`src/rtl/ram_wartend_if.sv`:
```
// Load/store bus between the core and ram_wartend: request, write payload and
// the completion pulses, with master (core) and slave (RAM) views.
interface ram_wartend_if #(
    parameter int WORDSIZE = 32
);
    // A request (LesenAn and/or SchreibenAn) is taken when sampled high on a rising
    // edge while Beschaeftigt is low. Beschaeftigt then stays high until the
    // completion edge. Request levels are ignored while Beschaeftigt is high and
    // need not be held after acceptance. Completion is a one-cycle pulse
    // (DatenBereit / DatenGeschrieben, plus Fehler for an out-of-range address).
    logic                  LesenAn;
    logic                  SchreibenAn;
    logic [WORDSIZE/8-1:0] ByteMaske;
    logic [WORDSIZE-1:0]   DatenRein;
    logic [WORDSIZE-1:0]   Adresse;
    logic [WORDSIZE-1:0]   DatenRaus;
    logic                  DatenBereit;
    logic                  DatenGeschrieben;
    logic                  Beschaeftigt;
    logic                  Fehler;

    modport master (
        output LesenAn, SchreibenAn, ByteMaske, DatenRein, Adresse,
        input  DatenRaus, DatenBereit, DatenGeschrieben, Beschaeftigt, Fehler
    );

    modport slave (
        input  LesenAn, SchreibenAn, ByteMaske, DatenRein, Adresse,
        output DatenRaus, DatenBereit, DatenGeschrieben, Beschaeftigt, Fehler
    );
endinterface

```
`src/rtl/ram_wartend.sv`:
```
// Single-port word RAM with programmable wait states, byte-masked writes,
// read-before-write on combined requests and out-of-range flagging.
module ram_wartend #(
    parameter int WORDSIZE    = 32,
    parameter int WORDS       = 32,
    parameter int WARTEZYKLEN = 0
) (
    input  logic        Clock,
    input  logic        Reset,
    ram_wartend_if.slave bus,
    output logic [1:0]  dbg_state
);
    localparam int NB = WORDSIZE / 8;
    localparam int AW = (WORDS > 1) ? $clog2(WORDS) : 1;

    typedef enum logic [1:0] {
        BEREIT = 2'd0,
        WARTEN = 2'd1,
        FERTIG = 2'd2
    } state_t;

    state_t                state_q, state_d;
    logic [7:0]            cnt_q, cnt_d;
    logic                  lesen_q, lesen_d;
    logic                  schreiben_q, schreiben_d;
    logic [WORDSIZE-1:0]   adr_q, adr_d;
    logic [WORDSIZE-1:0]   din_q, din_d;
    logic [NB-1:0]         mask_q, mask_d;
    logic [WORDSIZE-1:0]   raus_q, raus_d;
    logic                  bereit_q, bereit_d;
    logic                  geschr_q, geschr_d;
    logic                  fehler_q, fehler_d;

    // Zero at time zero; Reset deliberately leaves the contents alone.
    logic [WORDSIZE-1:0]   mem [WORDS] = '{default: '0};

    logic                  in_range;
    logic [AW-1:0]         idx;
    logic [WORDSIZE-1:0]   rd_word;
    logic [WORDSIZE-1:0]   wr_word;
    logic                  wr_en;

    // Full-width compare so high address bits never alias into the array.
    assign in_range = (adr_q < WORDSIZE'(WORDS));
    assign idx      = adr_q[AW-1:0];
    assign rd_word  = mem[idx];

    always_comb begin
        state_d     = state_q;
        cnt_d       = cnt_q;
        lesen_d     = lesen_q;
        schreiben_d = schreiben_q;
        adr_d       = adr_q;
        din_d       = din_q;
        mask_d      = mask_q;
        raus_d      = raus_q;
        bereit_d    = 1'b0;
        geschr_d    = 1'b0;
        fehler_d    = 1'b0;
        wr_en       = 1'b0;
        wr_word     = rd_word;
        for (int i = 0; i < NB; i++) begin
            if (mask_q[i]) wr_word[8*i +: 8] = din_q[8*i +: 8];
        end

        case (state_q)
            BEREIT: begin
                if (bus.LesenAn || bus.SchreibenAn) begin
                    lesen_d     = bus.LesenAn;
                    schreiben_d = bus.SchreibenAn;
                    adr_d       = bus.Adresse;
                    din_d       = bus.DatenRein;
                    mask_d      = bus.ByteMaske;
                    cnt_d       = 8'(WARTEZYKLEN);
                    state_d     = (WARTEZYKLEN > 0) ? WARTEN : FERTIG;
                end
            end
            WARTEN: begin
                cnt_d = cnt_q - 8'd1;
                if (cnt_q <= 8'd1) state_d = FERTIG;
            end
            FERTIG: begin
                state_d = BEREIT;
                // The read sees the pre-write word, giving read-before-write.
                if (lesen_q) begin
                    raus_d   = in_range ? rd_word : '0;
                    bereit_d = 1'b1;
                end
                if (schreiben_q) begin
                    geschr_d = 1'b1;
                    wr_en    = in_range;
                end
                fehler_d = ~in_range;
            end
            default: state_d = BEREIT;
        endcase
    end

    always_ff @(posedge Clock) begin
        if (Reset) begin
            state_q     <= BEREIT;
            cnt_q       <= '0;
            lesen_q     <= 1'b0;
            schreiben_q <= 1'b0;
            adr_q       <= '0;
            din_q       <= '0;
            mask_q      <= '0;
            raus_q      <= '0;
            bereit_q    <= 1'b0;
            geschr_q    <= 1'b0;
            fehler_q    <= 1'b0;
        end else begin
            state_q     <= state_d;
            cnt_q       <= cnt_d;
            lesen_q     <= lesen_d;
            schreiben_q <= schreiben_d;
            adr_q       <= adr_d;
            din_q       <= din_d;
            mask_q      <= mask_d;
            raus_q      <= raus_d;
            bereit_q    <= bereit_d;
            geschr_q    <= geschr_d;
            fehler_q    <= fehler_d;
        end
    end

    // A Reset on the completion edge must abort the write too.
    always_ff @(posedge Clock) begin
        if (wr_en && !Reset) mem[idx] <= wr_word;
    end

    assign bus.DatenRaus        = raus_q;
    assign bus.DatenBereit      = bereit_q;
    assign bus.DatenGeschrieben = geschr_q;
    assign bus.Beschaeftigt     = (state_q != BEREIT);
    assign bus.Fehler           = fehler_q;
    assign dbg_state            = state_q;
endmodule
```
`src/flat_wrapper.sv`:
```
// flat-port wrapper written by rule: the top's interface ports become plain ports
module ram_wartend_flat 
#(
    parameter int WORDSIZE    = 32,
    parameter int WORDS       = 32,
    parameter int WARTEZYKLEN = 0
)
  (Clock, Reset, dbg_state, bus_LesenAn, bus_SchreibenAn, bus_ByteMaske, bus_DatenRein, bus_Adresse, bus_DatenRaus, bus_DatenBereit, bus_DatenGeschrieben, bus_Beschaeftigt, bus_Fehler);
  ram_wartend_if #(.WORDSIZE(WORDSIZE)) bus_i ();
  input  logic Clock;
  input  logic Reset;
  output logic [1:0] dbg_state;
  input wire logic [$bits(bus_i.LesenAn)-1:0] bus_LesenAn;
  input wire logic [$bits(bus_i.SchreibenAn)-1:0] bus_SchreibenAn;
  input wire logic [$bits(bus_i.ByteMaske)-1:0] bus_ByteMaske;
  input wire logic [$bits(bus_i.DatenRein)-1:0] bus_DatenRein;
  input wire logic [$bits(bus_i.Adresse)-1:0] bus_Adresse;
  output wire logic [$bits(bus_i.DatenRaus)-1:0] bus_DatenRaus;
  output wire logic [$bits(bus_i.DatenBereit)-1:0] bus_DatenBereit;
  output wire logic [$bits(bus_i.DatenGeschrieben)-1:0] bus_DatenGeschrieben;
  output wire logic [$bits(bus_i.Beschaeftigt)-1:0] bus_Beschaeftigt;
  output wire logic [$bits(bus_i.Fehler)-1:0] bus_Fehler;
  assign bus_i.LesenAn = bus_LesenAn;
  assign bus_i.SchreibenAn = bus_SchreibenAn;
  assign bus_i.ByteMaske = bus_ByteMaske;
  assign bus_i.DatenRein = bus_DatenRein;
  assign bus_i.Adresse = bus_Adresse;
  assign bus_DatenRaus = bus_i.DatenRaus;
  assign bus_DatenBereit = bus_i.DatenBereit;
  assign bus_DatenGeschrieben = bus_i.DatenGeschrieben;
  assign bus_Beschaeftigt = bus_i.Beschaeftigt;
  assign bus_Fehler = bus_i.Fehler;
  ram_wartend #(.WORDSIZE(WORDSIZE), .WORDS(WORDS), .WARTEZYKLEN(WARTEZYKLEN)) u_core (.Clock(Clock), .Reset(Reset), .bus(bus_i), .dbg_state(dbg_state));
endmodule
```
`config.mk`:
```
export PLATFORM = asap7
export DESIGN_NAME = ram_wartend_flat
export DESIGN_NICKNAME = d
export VERILOG_FILES = /design/src/rtl/ram_wartend_if.sv /design/src/rtl/ram_wartend.sv /design/src/flat_wrapper.sv
export SDC_FILE = /design/constraint.sdc
export NUM_CORES = 1
export LEC_CHECK = 0
export BUFFER_PORTS_ARGS = -buffer_cell BUFx2_ASAP7_75t_R
export CAP_MARGIN = 40
export CORE_UTILIZATION = 30
export CORNER = WC
export CTS_BUF_LIST = BUFx8_ASAP7_75t_R BUFx16f_ASAP7_75t_R
export DETAILED_ROUTE_END_ITERATION = 16
export PLACE_DENSITY = 0.51
export SLEW_MARGIN = 20
export SYNTH_ARGS = -nofsm -noshare
export SYNTH_HDL_FRONTEND = slang
export SYNTH_SLANG_ARGS = --single-unit
```
`constraint.sdc`:
```
# times in ps, capacitances in fF
create_clock -name Clock -period 650 [get_ports Clock]
set_clock_uncertainty 5 [all_clocks]
set_input_delay 162.5 -clock Clock [delete_from_list [all_inputs] [get_ports Clock]]
set_output_delay 162.5 -clock Clock [all_outputs]
set_load 1 [all_outputs]
```
`asap7_excerpts/config.mk`:
```
# From asap7/config.mk (excerpt)
# The design's config.mk overrides what is set with ?=.
export DONT_USE_CELLS          = *x1p*_ASAP7* *xp*_ASAP7*
export DONT_USE_CELLS          += SDF* ICG*
export IO_PLACER_H             ?= M4
export IO_PLACER_V             ?= M5
export MIN_ROUTING_LAYER       ?= M2
export MIN_CLK_ROUTING_LAYER   ?= M4
export MAX_ROUTING_LAYER       ?= M7
```
`asap7_excerpts/tech.lef`:
```
# From asap7/lef/asap7_tech_1x_201209.lef (excerpt)
LAYER M1
  TYPE ROUTING ;
  DIRECTION VERTICAL ;
  PITCH 0.036 ;
  WIDTH 0.018 ;
END M1
LAYER M2
  TYPE ROUTING ;
  DIRECTION HORIZONTAL ;
  WIDTH 0.018 ;
  PITCH 0.045 0.036 ;
END M2
LAYER M3
  TYPE ROUTING ;
  DIRECTION VERTICAL ;
  PITCH 0.036 ;
  WIDTH 0.018 ;
END M3
LAYER M4
  TYPE ROUTING ;
  DIRECTION HORIZONTAL ;
  PITCH 0.048 ;
  WIDTH 0.024 ;
END M4
LAYER M5
  TYPE ROUTING ;
  DIRECTION VERTICAL ;
  PITCH 0.048 ;
  WIDTH 0.024 ;
END M5
LAYER M6
  TYPE ROUTING ;
  DIRECTION HORIZONTAL ;
  PITCH 0.064 ;
  WIDTH 0.032 ;
END M6
LAYER M7
  TYPE ROUTING ;
  DIRECTION VERTICAL ;
  PITCH 0.064 ;
  WIDTH 0.032 ;
  TYPE ROUTING ;
  DIRECTION VERTICAL ;
END M7
# From asap7/lef/asap7sc7p5t_28_R_1x_220121a.lef (excerpt)
SITE asap7sc7p5t
  CLASS CORE ;
  SIZE 0.054 BY 0.270 ;
END asap7sc7p5t
```
`asap7_excerpts/setRC.tcl`:
```
# From asap7/setRC.tcl (excerpt)
# kohm/um and fF/um, for estimates until the routed wires are extracted.
set_layer_rc -layer M2 -resistance 4.62311E-02 -capacitance 1.84542E-01
set_layer_rc -layer M3 -resistance 3.63251E-02 -capacitance 1.53955E-01
set_layer_rc -layer M4 -resistance 2.03083E-02 -capacitance 1.89434E-01
set_layer_rc -layer M5 -resistance 1.93005E-02 -capacitance 1.71593E-01
set_layer_rc -layer M6 -resistance 1.18619E-02 -capacitance 1.76146E-01
set_layer_rc -layer M7 -resistance 1.25311E-02 -capacitance 1.47030E-01
set_wire_rc -signal -resistance 3.23151E-02 -capacitance 1.73323E-01
set_wire_rc -clock -resistance 5.13971E-02 -capacitance 1.44549E-01
```
`asap7_excerpts/cells.lib`:
```
/* Excerpt of the cell library that the flow read, with its values unchanged. It holds, for a
   selection of cell families, the type with the most instances after synthesis (run 1). Some cells
   of the worst setup path after layout (run 1) are included. Some of that path's arcs have their
   delay table, in full. Of an arc's conditions, only those that set its delay on the path are kept.
   All files have the units and conditions of the first. Other cells, attributes and tables are
   omitted. */
/* asap7/lib/NLDM/asap7sc7p5t_AO_RVT_SS_nldm_211120.lib.gz */
library (asap7sc7p5t_AO_RVT_SS_nldm_211120) {
  delay_model : table_lookup;
  capacitive_load_unit (1,ff);
  leakage_power_unit : "1pW";
  time_unit : "1ps";
  voltage_unit : "1V";
  input_threshold_pct_fall : 50;
  input_threshold_pct_rise : 50;
  nom_temperature : 100;
  nom_voltage : 0.63;
  output_threshold_pct_fall : 50;
  output_threshold_pct_rise : 50;
  slew_lower_threshold_pct_fall : 10;
  slew_lower_threshold_pct_rise : 10;
  slew_upper_threshold_pct_fall : 90;
  slew_upper_threshold_pct_rise : 90;
  operating_conditions (PVT_0P63V_100C) {
    process : 1;
    temperature : 100;
    voltage : 0.63;
  }
  lu_table_template (delay_template_7x7_x1) {
    variable_1 : input_net_transition;
    variable_2 : total_output_net_capacitance;
  }
  cell (AO21x1_ASAP7_75t_R) {
    area : 0.08748;
    pin (Y) {
      direction : output;
      function : "(A1 * A2) + (B)";
      timing () {
        related_pin : "B";
        timing_sense : positive_unate;
        timing_type : combinational;
        when : "(!A1 * A2)";
        cell_rise (delay_template_7x7_x1) {
          index_1 ("5, 10, 20, 40, 80, 160, 320");
          index_2 ("0.72, 1.44, 2.88, 5.76, 11.52, 23.04, 46.08");
          values ( \
            "19.6543, 24.6058, 34.0038, 52.509, 89.3497, 162.938, 310.063", \
            "21.4816, 26.4092, 35.837, 54.3619, 91.2158, 164.803, 311.894", \
            "25.0036, 29.9268, 39.3891, 57.9067, 94.7838, 168.369, 315.478", \
            "30.6768, 35.6699, 45.143, 63.7159, 100.612, 174.238, 321.329", \
            "38.6171, 43.681, 53.1996, 71.8767, 108.809, 182.415, 329.525", \
            "49.503, 54.7643, 64.3441, 82.9674, 120.145, 193.583, 340.705", \
            "64.017, 69.8778, 79.7196, 98.3889, 135.352, 209.259, 356.42" \
          );
        }
      }
    }
    pin (A1) {
      direction : input;
      capacitance : 0.514506;
    }
    pin (A2) {
      direction : input;
      capacitance : 0.528252;
    }
    pin (B) {
      direction : input;
      capacitance : 0.529141;
    }
  }
}
/* asap7/lib/NLDM/asap7sc7p5t_OA_RVT_SS_nldm_211120.lib.gz */
library (asap7sc7p5t_OA_RVT_SS_nldm_211120) {
  lu_table_template (delay_template_7x7_x1) {
    variable_1 : input_net_transition;
    variable_2 : total_output_net_capacitance;
  }
  cell (OA21x2_ASAP7_75t_R) {
    area : 0.10206;
    leakage_power () {
      value : 2495.68;
    }
    pin (Y) {
      direction : output;
      function : "(A1 * B) + (A2 * B)";
    }
    pin (A1) {
      direction : input;
      capacitance : 0.513005;
    }
    pin (A2) {
      direction : input;
      capacitance : 0.542924;
    }
    pin (B) {
      direction : input;
      capacitance : 0.531608;
    }
  }
  cell (OA31x2_ASAP7_75t_R) {
    area : 0.2187;
    pin (Y) {
      direction : output;
      function : "(A1 * B1) + (A2 * B1) + (A3 * B1)";
      timing () {
        related_pin : "A3";
        timing_sense : positive_unate;
        timing_type : combinational;
        cell_rise (delay_template_7x7_x1) {
          index_1 ("5, 10, 20, 40, 80, 160, 320");
          index_2 ("1.44, 2.88, 5.76, 11.52, 23.04, 46.08, 92.16");
          values ( \
            "36.4875, 42.6243, 53.1093, 72.2746, 109.447, 183.344, 330.932", \
            "37.7795, 43.9261, 54.4157, 73.5802, 110.757, 184.658, 332.247", \
            "40.6946, 46.8246, 57.309, 76.4643, 113.659, 187.566, 335.158", \
            "47.346, 53.4093, 63.8644, 83.0351, 120.248, 194.174, 341.778", \
            "58.6115, 64.9018, 75.5056, 94.6762, 131.932, 205.867, 353.47", \
            "74.6963, 81.337, 92.1461, 111.622, 149.265, 223.227, 370.778", \
            "98.6567, 106.013, 117.51, 137.285, 174.748, 249.097, 396.822" \
          );
        }
      }
    }
    pin (A1) {
      direction : input;
      capacitance : 0.82115;
    }
    pin (A2) {
      direction : input;
      capacitance : 0.825409;
    }
    pin (A3) {
      direction : input;
      capacitance : 1.00409;
    }
    pin (B1) {
      direction : input;
      capacitance : 0.466158;
    }
  }
}
/* asap7/lib/NLDM/asap7sc7p5t_SEQ_RVT_SS_nldm_220123.lib */
library (asap7sc7p5t_SEQ_RVT_SS_nldm_220123) {
  cell (DFFHQNx1_ASAP7_75t_R) {
    area : 0.2916;
    leakage_power () {
      value : 3148.24;
    }
    pin (QN) {
      direction : output;
      function : "IQN";
    }
    pin (CLK) {
      direction : input;
      capacitance : 0.446638;
    }
    pin (D) {
      direction : input;
      capacitance : 0.524726;
    }
    ff (IQN,IQNN) {
      clocked_on : "CLK";
      next_state : "!D";
    }
  }
}
/* asap7/lib/NLDM/asap7sc7p5t_SIMPLE_RVT_SS_nldm_211120.lib.gz */
library (asap7sc7p5t_SIMPLE_RVT_SS_nldm_211120) {
  cell (NAND2x1_ASAP7_75t_R) {
    area : 0.08748;
    leakage_power () {
      value : 1019.9;
    }
    pin (Y) {
      direction : output;
      function : "(!A) + (!B)";
    }
    pin (A) {
      direction : input;
      capacitance : 0.924899;
    }
    pin (B) {
      direction : input;
      capacitance : 0.924444;
    }
  }
}
```
The excerpt's cells in the synthesized netlist (run 1)
{ "synth_cell_usage": {"columns": ["lib_cell", "n", "total_area_um2"], "rows": [
  ["NAND2x1", 2120, 185.458],
  ["DFFHQNx1", 1135, 330.966],
  ["OA21x2", 704, 71.850],
  ["AO21x1", 128, 11.197],
  ["OA31x2", 32, 6.998],
  ["types not in the excerpt (26)", 2643, 265.750],
  ["all cells", 6762, 872.219]
]} }

Cell delays on the worst setup path of the routed design (run 1)
With extracted wires. A load is pins plus wire; the timer also models wire resistance, so a delay can differ from the table's value at that load.
{ "layout_path_start": {"kind": "register to register", "launch_clock_arrival_ps": 127.4} }
{ "layout_path_arcs": {"columns": ["lib_cell", "pins", "edges", "input_wire_delay_ps", "in_slew_ps", "fanout", "load_fF", "arc_delay_ps"], "rows": [
  ["DFFHQNx3", "CLK -> QN", "rise -> fall", 0.0, 23.7, 4, 4.95, 124.8],
  ["BUFx6f", "A -> Y", "fall -> fall", 0.3, 61.9, 9, 13.11, 49.7],
  ["BUFx6f", "A -> Y", "fall -> fall", 6.4, 38.2, 33, 29.15, 53.2],
  ["BUFx6f", "A -> Y", "fall -> fall", 11.0, 71.1, 21, 17.71, 55.3],
  ["NAND2x1", "B -> Y", "fall -> rise", 6.3, 46.8, 1, 0.52, 22.5],
  ["OA211x2", "C -> Y", "rise -> rise", 0.1, 26.4, 1, 0.62, 40.5],
  ["AO21x1", "B -> Y", "rise -> rise", 0.0, 18.4, 1, 2.13, 33.6],
  ["OA21x2", "A1 -> Y", "rise -> rise", 0.7, 39.2, 2, 2.26, 44.7],
  ["OA31x2", "A3 -> Y", "rise -> rise", 0.1, 28.8, 2, 1.25, 42.8],
  ["BUFx3", "A -> Y", "rise -> rise", 0.1, 21.0, 20, 14.96, 54.3],
  ["OA21x2", "A1 -> Y", "rise -> rise", 7.4, 85.5, 1, 0.62, 49.7]
]} }
{ "layout_capture": {"arrival_time_ps": 731.1, "required_ps": 744.4, "setup_slack_ps": 13.3} }

==> results of run 1 <==
==> flip-flops by register name, summed over array words and instances, names as in the netlist, named ones only <==
signal,flops
u_core.lesen_q,1
u_core.adr_q,32
u_core.dbg_state,1
u_core.bus.DatenGeschrieben,1
u_core.mask_q,4
u_core.bus.DatenBereit,1
u_core.bus.Fehler,1
u_core.schreiben_q,1
u_core.mem,1024
u_core.din_q,32
u_core.bus.DatenRaus,32
==> placed cells by master (no fill, tap or decap), types with 33 or more instances in the layout <==
master / count
NAND2x1: 2120
DFFHQNx1: 1132
OA21x2: 704
INVx1: 566
OA22x2: 512
OA211x2: 454
BUFx2: 185
OR3x1: 156
AO21x1: 128
BUFx6f: 117
BUFx3: 91
BUFx16f: 74
BUFx5: 54
AND3x1: 43
OA31x2: 36
OR2x2: 33
==> kinds of logic after synthesis <==
logic type / Yosys count / share of synthesized area
other cells: 1 / 0.0000501
compound gates: 1896 / 0.261
buf+inv: 1327 / 0.116
simple gates: 2403 / 0.244
flops: 1135 / 0.379
==> routing by layer <==
metal / wire length [um] / global-route usage / vias to the layer above
M4: 1860 / 0.0165 / 188
M5: 275 / 0.0100 / 0
M3: 11400 / 0.176 / 2815
M6: 0 / 0 / 0
M1: - / - / 21801
M2: 10500 / 0.226 / 34841
M7: 0 / 0 / -
==> worst reg2reg max path, stage delays in order, from the launching register on <==
cell and delay [ps]:
DFFHQNx3 125, BUFx6f 50, BUFx6f 60, BUFx6f 66
NAND2x1 29, OA211x2 41, AO21x1 34, OA21x2 45
OA31x2 43, BUFx3 54, OA21x2 57
==> cell type report <==
class | instances | area share
Clock buffer | 85 | 0.0289
Clock inverter | 32 | 0.00301
Inverter | 560 | 0.0277
Multi-Input combinational cell | 4303 | 0.497
Sequential cell | 1135 | 0.373
Tap cell | 599 | 0.0197
Tie cell | 1 | 0.0000493
Timing Repair Buffer | 451 | 0.0512
==> metrics by stage <==
stage | total power [mW] | util
global route | 3.58 | 0.307
finish | 3.50 | 0.307
floorplan | 2.23 | -
global placement | 2.27 | 0.296
detailed placement | 2.26 | 0.296
CTS | 3.51 | 0.306
==> final timing paths <==
path	startpoint	to	slack [ps]
worst min register to register	u_core.bus.DatenRaus[19]	u_core.bus.DatenRaus[19]	73
worst max register to register	flip-flop	u_core.mem[12][1]	13
worst max-delay path	flip-flop	u_core.mem[12][1]	13
worst min-delay path	Reset	u_core.dbg_state[1]	73
==> what timing repair did <==
action | CTS | global route
endpoints found under the setup margin | 0 | 74
gates resized for setup | 0 | 4
endpoints found under the hold margin | 0 | 0
==> where the power goes <==
group / switching [mW] / total [mW] / internal (mW)
Clock: 0.609 / 1.28 / 0.670
Combinational: 0.337 / 0.561 / 0.216
Sequential: 0.0110 / 1.66 / 1.64
Total: 0.958 / 3.50 / 2.53
==> metrics, run 1 <==
Die Width 55.9 um; Startpoint Class flip-flop; IO Pins 110; crit path cell chain BUFx6f, BUFx6f, BUFx6f, NAND2x1, OA211x2, AO21x1, OA21x2, OA31x2, BUFx3, OA21x2; Setup crit end kind flip-flop; GRT Overall Usage 0.0881; non-filler cells in the finished layout 7166; Syn. warnings 1; WP data required 744 ps; Placed Area 858 um2; Setup violations, final 0; antenna diode count 0; LEAKAGE 11900 nW; Final Net Count 6591; post-DP HPWL 15100 um; drt drc 0; slowest CP cell DFFHQNx3; Worst Hold Path Cells 3; cell area power density 3940 nW/um2; CP max stage delay 125 ps; asr flop ratio synth 0; Worst Path Class, Setup reg2reg; Post-DRT Antenna Nets 0; Hold Vio Cnt, Final 0; Yosys reg bits 1135; CTS tree done; Mapped Area 872 um2; dpl cells 7043; Buf/Inv on CP 4; CTS Buf Count 67; worst-path maximum fanout 33; crit share post-route 0.980; Setup Total Neg Slack 0 ps; Seq/Total Area, Yosys 0.379; largest net degree at the start of global routing 71; top post-synthesis cells by count NAND2x1 (2120), DFFHQNx1 (1135), OA21x2 (704); Final Critical Period 637 ps; Initial Util 0.301; Synth area leaders DFFHQNx1 (38%), NAND2x1 (21%), OA22x2 (8.6%); setup ws final 13.3 ps; Hold Slack 72.5 ps; CP top delay family buffers and inverters; Site Rows 199; Reg clk slew, reported paths 32 ps; share of cells above drive strength 1 0.357; GP Congestion 0.564; Synthesized Nets 6834; Clock Latency Late Sink 133 ps; Mean Syn Cell Area 0.129 um2; fin area 888 um2; post-synthesis cell type count 31; first-pass GRT wire length 33400 um; final wirelength 24100 um; top_reg_cell synth DFFHQNx1; RSZ-0062 raised after global routing no; Max Cap Violations 0; Top cell by count, worst path BUFx6f; synthesized instance count 6762; multi-input logic area 441 um2; setup bufs post-CTS 0; TritonRoute pass-1 iters 6; CTS Sinks 1135; Synth top area share 0.379; IO buf count 108; Area Overhead vs Synth 1.79%; H-tree depth 3; max-slew violations 0; vias in the first global route 50412; clk buf depth 3; Worst Path Arrival 731 ps; die area 3130 um2; Synth area leader DFFHQNx1; total congestion overflow 0; CP Depth 10; f_max 1570 MHz; top-count cell post-synth NAND2x1; Vias/cell 8.32; DR vias 59645; Rel. slew slack 0.265; fill count 13028; cells on worst reg2reg path 10; Root Driver BUFx16f; Hold Crit Class in2reg; Die Height 55.9 um; Seq. cell area 331 um2; Routed wire per std cell 3.36 um; DR iter-0 viols 1313; hold_buf cts 0; Worst-Margin Slew 235 ps; core area 2900 um2; worst slack, placed 21.8 ps; status finished, final reports clean; maximum VDD drop 0.00219 V
(Power assumes the default switching activity.)
==> run 2, diff against run 1 <==
--- a/config.mk
+++ b/config.mk
@@ -7,11 +7,11 @@
 export LEC_CHECK = 0
 export BUFFER_PORTS_ARGS = -buffer_cell BUFx2_ASAP7_75t_R
 export CAP_MARGIN = 40
-export CORE_UTILIZATION = 30
+export CORE_UTILIZATION = 40
 export CORNER = WC
 export CTS_BUF_LIST = BUFx8_ASAP7_75t_R BUFx16f_ASAP7_75t_R
 export DETAILED_ROUTE_END_ITERATION = 16
-export PLACE_DENSITY = 0.51
+export PLACE_DENSITY = 0.62
 export SLEW_MARGIN = 20
 export SYNTH_ARGS = -nofsm -noshare
 export SYNTH_HDL_FRONTEND = slang
==> run 2 against run 1 <==
Against the previous run:
- utilization is 9.8 points higher
- clock-buffer cell count is 9 lower
- final area shrank 1.3%
- first-iteration DRC count is 5.8% higher
- sequential share of layout area rose by 0.51 points
- global-route usage up 1.8 points
- sequential cell count unchanged
- hold slack worse by 8.3 ps
- non-clock buffer count shrank 37
- worst setup slack better by 3.3 ps
- register-to-register slack better by 3 ps
- critical path type unchanged
- highest routed layer unchanged
==> metrics, run 2 (synthesis gave the netlist of run 1 again) <==
total congestion overflow 0 (unchanged); Root Driver BUFx16f; vias in the first global route 49569 (-1.7%); max-slew violations 0 (unchanged); clk buf depth 3 (unchanged); IO buf count 108 (unchanged); crit share post-route 0.974 (-0.00507); Hold Slack 64.2 ps (-8.30 ps); WP data required 754 ps (+9 ps); f_max 1580 MHz (+0.52%); worst-path maximum fanout 54 (+64%); Startpoint Class flip-flop; Post-DRT Antenna Nets 0 (unchanged); Setup Total Neg Slack 0 ps (unchanged); post-DP HPWL 13700 um (-9.2%); Vias/cell 8.48 (+1.9%); Worst Path Arrival 737 ps (+6 ps); hold_buf cts 0 (unchanged); RSZ-0062 raised after global routing no; Biggest register u_core.mem; status finished, final reports clean; cell area power density 3900 nW/um2 (-0.95%); share of cells above drive strength 1 0.351 (-0.00593); final wirelength 21800 um (-9.3%); Max Cap Violations 0 (unchanged); Initial Util 0.403 (+0.101); H-tree depth 3 (unchanged); largest net degree at the start of global routing 71 (unchanged); Final Critical Period 633 ps (-3.30 ps); CTS Buf Count 68 (+1.5%); TritonRoute pass-1 iters 6 (unchanged); LEAKAGE 11700 nW (-1.8%); Final Net Count 6552 (-0.59%); most frequent cells in the layout NAND2x1 (2120), DFFHQNx1 (1132), OA21x2 (704), INVx1 (579), OA22x2 (512); antenna diode count 0 (unchanged); IO Pins 110 (unchanged); Worst Path Class, Setup reg2reg; maximum VDD drop 0.00248 V (+13%); Reg clk slew, reported paths 23 ps (-9 ps); setup bufs post-CTS 0 (unchanged); Hold Crit Class in2reg; Clock Latency Late Sink 125 ps (-8 ps); CTS Sinks 1135 (unchanged); Setup crit end kind flip-flop; Die Height 48.7 um (-13%); drt drc 0 (unchanged); Site Rows 172 (-14%); Setup violations, final 0 (unchanged); first-pass GRT wire length 31000 um (-7.3%); GRT Overall Usage 0.106 (+0.0180); Worst-Margin Slew 251 ps (+16.2 ps); DR vias 59012 (-1.1%); most common cell after layout, fill and taps aside NAND2x1; die area 2370 um2 (-24%); Hold Vio Cnt, Final 0 (unchanged); core area 2170 um2 (-25%); CTS tree done; Die Width 48.7 um (-13%); GP Congestion 0.569 (+0.98%); Area Overhead vs Synth 0.430%; Routed wire per std cell 3.13 um (-6.6%); max reg flops 1024 (unchanged); DR iter-0 viols 1389 (+5.8%); Rel. slew slack 0.215 (-0.0505); Resized cells post-CTS 0 (unchanged)
==> run 2: cell count changes in the layout (fill, tap and decap cells not counted), moves of 2 or more <==
cell,before,now
BUFx5,54,59
BUFx8,11,5
INVx2,16,10
CKINVDCx11,2,0
BUFx4f,2,0
INVx1,566,579
BUFx16f,74,71
OA31x2,36,33
BUFx6f,117,91
BUFx3,91,78
==> run 2: cell type report <==
cell class	count	area (um2)
fillers	10361	1290
multi-input cells	4300	440
flip-flops and latches	1135	331
repair buffers	414	40.8
inverters	560	24.6
clock buffers	76	23.6
well taps	431	12.6
clock inverters	41	3.00
tie cells	1	0.0437
==> run 2: final timing paths <==
kind | startpoint | end | slack (ps) | cells after the start
setup reg to reg | flip-flop | u_core.mem[22][25] | 17 | 9
hold / removal | Reset | u_core.dbg_state[1] | 64 | 2
hold reg to reg | u_core.bus.DatenRaus[6] | u_core.bus.DatenRaus[6] | 72 | 1
setup / recovery | flip-flop | u_core.mem[22][25] | 17 | 9
==> run 2: per-layer routing <==
metal	up-vias	global-route usage	wire length, um
M2	33697	0.271	8960
M3	3389	0.214	10400
M7	-	0	0
M4	213	0.0187	2160
M1	21713	-	-
M5	0	0.0117	243
M6	0	0	0
==> run 2: report_power, final <==
part / total [mW] / internal (mW) / switching [mW]
combinational: 0.548 / 0.210 / 0.330
sequential: 1.66 / 1.64 / 0.0109
clock: 1.21 / 0.623 / 0.589
total: 3.42 / 2.48 / 0.930
==> run 2: critical path, stage by stage (launching register included) <==
cell,delay [ps]
DFFHQNx3,97
BUFx6f,50
BUFx6f,84
NAND2x1,24
OA211x2,61
OR3x1,51
AO33x2,71
OA31x2,42
BUFx3,51
OA22x2,52
==> run 2: per-stage QoR <==
step	utilization	power, mW	instance area (um2)	cells	setup slack [ps]
after floorplan	-	2.23	872	6762	109
after global placement	0.392	2.25	849	6838	28.1
after detailed placement	0.392	2.25	849	6838	28.8
after CTS	0.404	3.42	875	6955	19.1
after global routing	0.404	3.49	876	6958	2.76
final	0.404	3.42	876	6958	16.6
